==> src/rtl/comb_str_seq_pkg.sv <==
// Shared types and constants for the comb_str sweep sequencer.
package comb_str_seq_pkg;

  typedef enum logic [1:0] {
    S_IDLE = 2'd0,
    S_RUN  = 2'd1,
    S_FIN  = 2'd2
  } state_e;

  localparam int         NUM_VEC  = 32;
  localparam logic [4:0] LAST_IDX = 5'd31;

endpackage

==> src/rtl/comb_str_ref.sv <==
// Golden model of the comb_str datapath: sel-muxed NAND(A,B) / NAND(C,D).
module comb_str_ref (
  input  logic sel_i,
  input  logic a_i,
  input  logic b_i,
  input  logic c_i,
  input  logic d_i,
  output logic y_o
);

  assign y_o = sel_i ? ~(c_i & d_i) : ~(a_i & b_i);

endmodule

==> src/rtl/comb_str_seq.sv <==
// Sweep sequencer/BIST for comb_str: walks all 32 {sel,A,B,C,D} vectors and checks p_y.
// Define COMB_STR_SEQ_SELFCHECK_EN to build the compare logic and error capture.
module comb_str_seq
  import comb_str_seq_pkg::*;
#(
  parameter int SETTLE = 1,
  parameter int CW     = 8
) (
  input  logic          clk,
  input  logic          reset,
  input  logic          start,
  input  logic          abort,
  input  logic          p_y,
  output logic          A,
  output logic          B,
  output logic          C,
  output logic          D,
  output logic          sel,
  output logic          busy,
  output logic          done,
  output logic [CW-1:0] err_cnt,
  output logic [4:0]    first_err_idx
);

  localparam logic [3:0] SETTLE_TC = 4'(SETTLE);

  state_e     state_q;
  logic [4:0] idx_q;
  logic [3:0] wcnt_q;
  logic       busy_q;
  logic       done_q;
  logic       launch;
  logic       sample_hit;

  assign launch     = (state_q == S_IDLE) && start && !abort;
  assign sample_hit = (state_q == S_RUN) && !abort && (wcnt_q == SETTLE_TC);

  always_ff @(posedge clk) begin
    if (reset) begin
      state_q <= S_IDLE;
      idx_q   <= '0;
      wcnt_q  <= '0;
      busy_q  <= 1'b0;
      done_q  <= 1'b0;
    end else begin
      done_q <= 1'b0;
      case (state_q)
        S_IDLE: begin
          if (launch) begin
            state_q <= S_RUN;
            busy_q  <= 1'b1;
            idx_q   <= '0;
            wcnt_q  <= '0;
          end
        end
        S_RUN: begin
          if (abort) begin
            state_q <= S_IDLE;
            busy_q  <= 1'b0;
            wcnt_q  <= '0;
          end else if (sample_hit) begin
            wcnt_q <= '0;
            if (idx_q == LAST_IDX) begin
              state_q <= S_FIN;
              busy_q  <= 1'b0;
              done_q  <= 1'b1;
            end else begin
              idx_q <= idx_q + 5'd1;
            end
          end else begin
            wcnt_q <= wcnt_q + 4'd1;
          end
        end
        S_FIN:   state_q <= S_IDLE;
        default: state_q <= S_IDLE;
      endcase
    end
  end

  // The vector register is the sweep index itself, so it holds through IDLE.
  assign {sel, A, B, C, D} = idx_q;
  assign busy              = busy_q;
  assign done              = done_q;

`ifdef COMB_STR_SEQ_SELFCHECK_EN
  logic          exp_y;
  logic [CW-1:0] err_cnt_q, err_cnt_d;
  logic [4:0]    first_err_idx_q, first_err_idx_d;

  comb_str_ref u_ref (
    .sel_i (idx_q[4]),
    .a_i   (idx_q[3]),
    .b_i   (idx_q[2]),
    .c_i   (idx_q[1]),
    .d_i   (idx_q[0]),
    .y_o   (exp_y)
  );

  always_comb begin
    err_cnt_d       = err_cnt_q;
    first_err_idx_d = first_err_idx_q;
    if (launch) begin
      err_cnt_d       = '0;
      first_err_idx_d = '0;
    end else if (sample_hit && (p_y != exp_y)) begin
      if (err_cnt_q != '1) err_cnt_d = err_cnt_q + 1'b1;
      if (err_cnt_q == '0) first_err_idx_d = idx_q;
    end
  end

  always_ff @(posedge clk) begin
    if (reset) begin
      err_cnt_q       <= '0;
      first_err_idx_q <= '0;
    end else begin
      err_cnt_q       <= err_cnt_d;
      first_err_idx_q <= first_err_idx_d;
    end
  end

  assign err_cnt       = err_cnt_q;
  assign first_err_idx = first_err_idx_q;
`else
  logic unused_p_y;
  assign unused_p_y    = p_y;
  assign err_cnt       = '0;
  assign first_err_idx = '0;
`endif

endmodule

==> config.mk <==
export PLATFORM = ihp-sg13g2
export DESIGN_NAME = comb_str_seq
export DESIGN_NICKNAME = d
export VERILOG_FILES = /design/src/rtl/comb_str_seq_pkg.sv /design/src/rtl/comb_str_ref.sv /design/src/rtl/comb_str_seq.sv
export SDC_FILE = /design/constraint.sdc
export NUM_CORES = 1
export LEC_CHECK = 0
export BUFFER_PORTS_ARGS = -buffer_cell sg13g2_buf_2
export CORE_AREA = 20 20 83 86
export DETAILED_ROUTE_END_ITERATION = 6
export DIE_AREA = 0 0 103 106
export PLACE_DENSITY = 0.68
export SLEW_MARGIN = 20
export SYNTH_ARGS = -nofsm -noshare
export SYNTH_HDL_FRONTEND = slang
export SYNTH_SLANG_ARGS = --single-unit
==> constraint.sdc <==
create_clock -name clk -period 2.3 [get_ports clk]
set_input_delay 0.115 -clock clk [delete_from_list [all_inputs] [get_ports clk]]
set_output_delay 0.115 -clock clk [all_outputs]
set_load 0.005 [all_outputs]
==> results.txt, run 1 <==
- Main flop type after synthesis: dfrbpq_1
* Clock Skews: ~5.9 ps
- Kind of critical path: reg2reg
- In this run the tool buffered the top-level ports with 10 buffer cells.
- After synthesis, the most frequently instantiated cells are 13 x buf_1, 13 x dfrbpq_1, 12 x nor2_1.
* Total setup buffers inserted after CTS: 0
- Final design instance area without fill: between 0.0015 and 0.002 sq mm
- Summing every instance area after synthesis gives between 0.001 and 0.0015 sq mm.
- Routability-driven placement finished with a final weighted congestion of just over 0.5.
* Reg2Reg Launch Point: idx_q[0]
- The via count of the first global-routing pass is a little over 600.
- The tightest min-delay check is of the in2reg type.
* Cell count after synthesis: 90
- Number of CTS-inserted buffers: 3
* Hold-critical path endpoint: idx_q[4]
* Detailed-route via count: 584
- For this run, the register share of the synthesized area comes to 0.4743.
- For this run, the number of Yosys warnings is 1.
- Max-slew headroom: 0.8809
- TritonCTS built the clock tree.
- In this run the clock root is driven by a buf_2.
* Worst vdd ir: 0.001707 V
* Arr. time, crit path: 1200 ps
* Fraction of post-synthesis cell area in the top cell type by area: 0.4743
- Kind of end point of the critical path: flip-flop
- Metal2 GRT Util: 0.07172
- In this run the remaining antenna-violating nets after routing total 0.
- In this run the number of H-tree levels came out at 1.
- 0 antenna diodes ended up in the layout.
- The initial antenna violation count is 0.
- The number of different library cells used by synthesis comes to 28.
* Reg2reg path depth: 5
- At the pin with the least slew margin, the transition time is 298.6 ps.
* Clock insertion delay at the later pin of the skew report: about 170 ps
* Worst Path Required: 2360 ps
* Leakage dissipation: ~140 nW
* Total of max-cap violations: 0
- Number of top-level design ports: 25
* Die outline height: between 100 and 150 microns
* Layer carrying the most global-route usage: Metal2
- Clock transition at the registers of the reported paths: 80 ps
* Total area of sequential cells: around 640 sq um
* Portion of the clock cycle consumed by the worst path in the final layout: 0.4970
* FMAX: 874.8 MHz
- Row generation in the floorplan step produced 16 rows.
- Area added between synthesis and finish: 14.59%
- Post-CTS repair changed the size of 0 cells.
* Final layout net count: between 100 and 150
- Across all register-to-register paths, the minimum setup slack is approximately 1200 ps.
* Hold path start: reset
* Final routed DRC violation total: 0
- Setup repair after global routing left no endpoint under its margin.
- Post-DR vias/cell: between 5 and 6
- Power density over the cells: approximately 260 mW/mm^2
* Leading area contributor after synthesis: dfrbpq_1
* Starting Density: 0.3558
- After routing, the total negative slack on setup checks comes to 0 ps.
* Min Clock Period, post-route: 1143 ps
* Flop and latch count out of synthesis: 13
- For this run, the share of the core covered by cells in the final layout is 0.4077.
- Hold-fix buffer count after cts: 0
* Endpoints failing setup: 0
- Chip Width: roughly 100 microns
- Counting the fill cells in the layout gives between 200 and 300.
- The worst hold path was traced through 2 stages.
- Placed inst area: around 0.0015 sq mm
- For this block, the initial DRC count from the detailed router was 36.
* Type of origin of the critical path: flip-flop
* Final-report hold violation count: 0
- Dividing the detail-routed wire length by the instance count gives 19.57 microns.
- Largest net degree at the start of global routing: 8
- Global-route wire length before repair: between 3000 and 4000 microns
- In the final layout, the multi-input gates occupy 566.1 sq um.
- Largest driver fanout on the critical path: 6
- The clock drives 13 sinks.
- Final HPWL DP: around 1800 microns
- For this run, global-route usage on Metal4 was measured as 0.
- After detailed routing, the total wire length is about 2300 microns.
* Global Route Metal3 Usage: 0.05267
- The run finished with clean final reports.
* Share of final-layout standard cells stronger than drive strength 1: 0.1565
- Number of buffers on the longest clock path: 2
- A synthesized cell averages between 10 and 15 sq um.
- Congestion Overflow GR: 0
* Number of max-fanout violations in the final report: 0
* First-pass iteration count of the detailed router: 3
* Ranking of synthesized cells by area: dfrbpq_1 47%, buf_1 7.0%, a21oi_1 6.8%, nor2_1 6.5%, o21ai_1 4.1%
* Final Slew Violations: 0
- Tap Cells: 0
- Placeable Area: 0.003774 sq mm
- Full die area: around 0.011 sq mm
- Worst R2R End: idx_q[2]
- In the global route stage, overall resource usage came out at 0.03044.
-- critical path: stages, from the launching register on --
cell and delay (ps):
dfrbpq_1 260, and3_2 190, nand3_1 130, a221oi_1 290
o21ai_1 120, nand2_1 40
-- registers in the layout, summed over array words and instances, names as in the netlist --
signal / flops
busy: 1
done: 1
idx_q: 5
state_q: 2
wcnt_q: 4
-- worst max path at each step --
stage | endpoint | slack (ps) | from
final | idx_q[2] | 1160 | idx_q[0]
after global routing | idx_q[3] | 1030 | idx_q[0]
after CTS | idx_q[3] | 1170 | idx_q[0]
after detailed placement | idx_q[3] | 1200 | idx_q[0]
after global placement | idx_q[2] | 1200 | idx_q[0]
after floorplan | idx_q[2] | 1320 | idx_q[0]
-- routing by layer --
metal | vias up | wire (microns)
Metal5 | - | 0
Metal4 | 0 | 16
Metal3 | 2 | 1058
Metal2 | 255 | 1176
Metal1 | 327 | -
-- kinds of logic after synthesis --
| group | after synthesis | share of synthesized area |
|---|---|---|
| AND/OR/NAND/NOR | 38 | 0.2716 |
| flip-flops | 13 | 0.4743 |
| multiplexers | 1 | 0.01351 |
| buffers and inverters | 17 | 0.09325 |
| AO/OA/AOI/OAI | 19 | 0.1365 |
| other | 2 | 0.01081 |
-- area by class of cell --
cell class,instances,area share
Sequential cell,13,0.4139
Clock inverter,1,0.003538
Tie cell,26,0.1226
Multi-Input combinational cell,58,0.3679
Timing Repair Buffer,11,0.06368
Inverter,3,0.01061
Clock buffer,3,0.01769
-- cells in the final DEF, fill, tap and decap left out, drive strengths merged, types with 2 or more instances in the layout --
cell    instances
or2             2
nor4            2
nor2b           3
tiehi          13
and2            3
dfrbpq         13
inv             4
nand3           2
nor2           12
nor3            3
nand2           2
buf            14
nand2b          4
o21ai           6
a21oi          10
tielo          13
-- stage by stage --
step                std cells  hold slack, ps  power (mW)  setup WS [ps]
finish                    115           82.25      0.4045           1157
global route              115           76.85      0.4199           1030
detailed placement        111           278.2      0.3361           1203
CTS                       115           80.58      0.4059           1172
floorplan                 114           176.4      0.3340           1321
global placement          111           276.1      0.3356           1200
-- where the power goes --
group | total (mW) | internal (mW) | switching (mW)
logic | 0.0233 | 0.00722 | 0.0161
clock network | 0.0739 | 0.0276 | 0.0462
registers | 0.307 | 0.306 | 0.00169
(Power assumes the default switching activity.)
==> run 2: changes to the inputs <==
clock period = 1.2 ns   (was 2.3 ns; I/O delays follow)
==> run 2 against run 1 <==
Net effect: clock power rose by 94%; setup slack worse by 1000 ps; wire length increased by 3.1%; sequential power increased by 92%; sequential share of layout area decreased by 0.43 points; critical path type unchanged; combinational power is 100% higher.
==> results.txt, run 2 (synthesis results as in run 1) <==
- The flow ran to the end, and the final reports show no timing, DRC or antenna violations.
* Largest driver fanout on the critical path: 5
- Clock insertion delay at the later pin of the skew report: ~170 ps
* Post-DR vias/cell: ~5.0
* First-pass iteration count of the detailed router: 4
- Number of max-fanout violations in the final report: 0
* Vias in the first global route: ~630
- The largest registers in the layout are idx_q x5, wcnt_q x4, state_q x2.
- For this design, the sink count on the clock tree is 13.
- TritonCTS created 3 clock buffers.
- Global-route wire length before repair: about 3700 microns
* Min Clock Period, post-route: roughly 1100 ps
- Arr. time, crit path: roughly 1100 ps
- The tool flagged a number of max-cap violations equal to 0.
- Wire segments on Metal4 add up to just under 30 microns in the final route.
- WL Metal2: approximately 1200 microns
- The die is approximately 110 microns tall.
- Worst vdd ir: between 0.0015 and 0.002 V
* Tap Cells: 0
- Final-report hold violation count: 0
* Max FFs per register: 5
- Number of antenna violations at the first check in global routing: 0
- The library cells used most frequently in the layout, excluding fill and tap cells, are 14 x buf_2, 13 x tielo, 13 x dfrbpq_1, 13 x tiehi, 12 x nor2_1.
* Top reg by flops: idx_q
- FMAX: approximately 940 MHz
- At the worst endpoint, the required time is 1260 ps.
- Hold-fix buffer count after cts: 0
- Antenna diode instance count: 0
- After floorplanning, the core was divided into 16 placement rows.
- Register-to-register path setup slack: roughly 140 ps
- Type of origin of the critical path: flip-flop
- Once routing completed, OpenROAD measured the worst setup slack at 136.0 ps.
* Number of buffers on the longest clock path: 2
- Clock-pin slew was measured on the worst setup and hold paths at ~80 ps.
- Max-slew headroom: 0.9184
- Kind of critical path: reg2reg
- In this run the static leakage power is 141.5 nW.
- In this run, post-CTS repair resized a total of 0 instances.
- The tree is rooted in a buf_2.
- Of the cells placed in the final design, the portion with a size suffix greater than 1 is 0.1624.
* Congestion Overflow GR: 0
- TritonCTS built the clock tree.
- Kind of end point of the critical path: flip-flop
- Setup total negative slack on the finished layout was measured at 0 ps.
* Largest net degree at the start of global routing: 8
* Setup WS pre-CTS: between 100 and 150 ps
- The initial utilization of the core area, before any placement, comes to 0.3558.
- Summed over all layers, the routed wires come to between 2000 and 2500 microns.
- The tightest min-delay check is of the in2reg type.
- After detailed routing, the number of remaining DRC violations is 0.
- Depth of the CTS H-tree: 1
* Chip Width: 103 microns
- IO Port Bufs: 10
- Placer's final routability congestion estimate: a little over 0.5
- Setup violations remaining at the end of the flow were counted as 0.
- ANT nets after route: 0
- Final HPWL DP: a little under 2000 microns
- Metal3 Routed Length: ~1100 microns
- Most frequent standard cell in the layout excluding fill and tap cells: buf_2
- Number of top-level design ports: 25
- Area added between synthesis and finish: 15.81%
- Dividing the detail-routed wire length by the instance count gives about 20 microns.
* Clock Skews: between 4 and 5 ps
- At the pin with the least slew margin, the transition time is 204.5 ps.
- The max-slew violation count was 0.
- In this run the standard cell core region covers roughly 0.0038 sq mm.
- Full die area: between 0.01 and 0.015 sq mm
* Final layout net count: 123
- Detailed-route via count: 585
- In the finished design, the share of the clock period the worst path needs comes to 0.8867.
* 1st-iter DRT viols: 32
- Setup repair after global routing left no endpoint under its margin.
* Power density over the cells: between 500 and 600 mW/mm^2
- In the global route stage, overall resource usage came out at 0.03131.
run 2: final timing paths:
| path | from | to | cells after the start |
|---|---|---|---|
| min | reset | idx_q[4] | 2 |
| max | state_q[1] | idx_q[2] | 6 |
| max reg2reg | state_q[1] | idx_q[2] | 6 |
| min reg2reg | idx_q[4] | idx_q[4] | 2 |
run 2: critical path, stage by stage, from the launching register on:
cell,delay [ps]
dfrbpq_1,220
nand2b_1,170
nor4_2,170
a221oi_1,120
buf_2,120
o21ai_1,90
nand2_1,50
run 2: where the power goes:
group / internal, mW / switching (mW)
clock: 0.0529 / 0.0897
sequential: 0.586 / 0.00290
combinational: 0.0149 / 0.0315
run 2: routing by layer:
metal   up-vias  GRT usage  part of all wire
Metal1      333          -                 -
Metal2      244    0.07540              0.51
Metal3        8    0.05300              0.47
Metal4        0          0             0.013
Metal5        -          0                 0
run 2: repair_timing:
action / in CTS / in global routing
setup buffers: 0 / 1
hold endpoints to repair: 0 / 0
endpoints found under the setup margin: 0 / 2
run 2: final cells by class:
class,count,area [sq um]
multi-input combinational,58,566.1
sequential,13,636.9
clock inverter,1,5.443
clock buffer,3,27.22
tie,26,188.7
timing repair buffer,13,114.3
inverter,3,16.33
fill,247,2219
run 2: through the flow:
stage,hold slack [ps],total power [mW],util,area (sq um),cells
after floorplan,121.4,0.6401,-,1517,114
after global placement,221.2,0.6431,0.4010,1513,112
after detailed placement,220.8,0.6441,0.4010,1513,112
after CTS,25.05,0.7820,0.4096,1546,116
after global routing,13.64,0.8078,0.4120,1555,117
final,31.21,0.7779,0.4120,1555,117
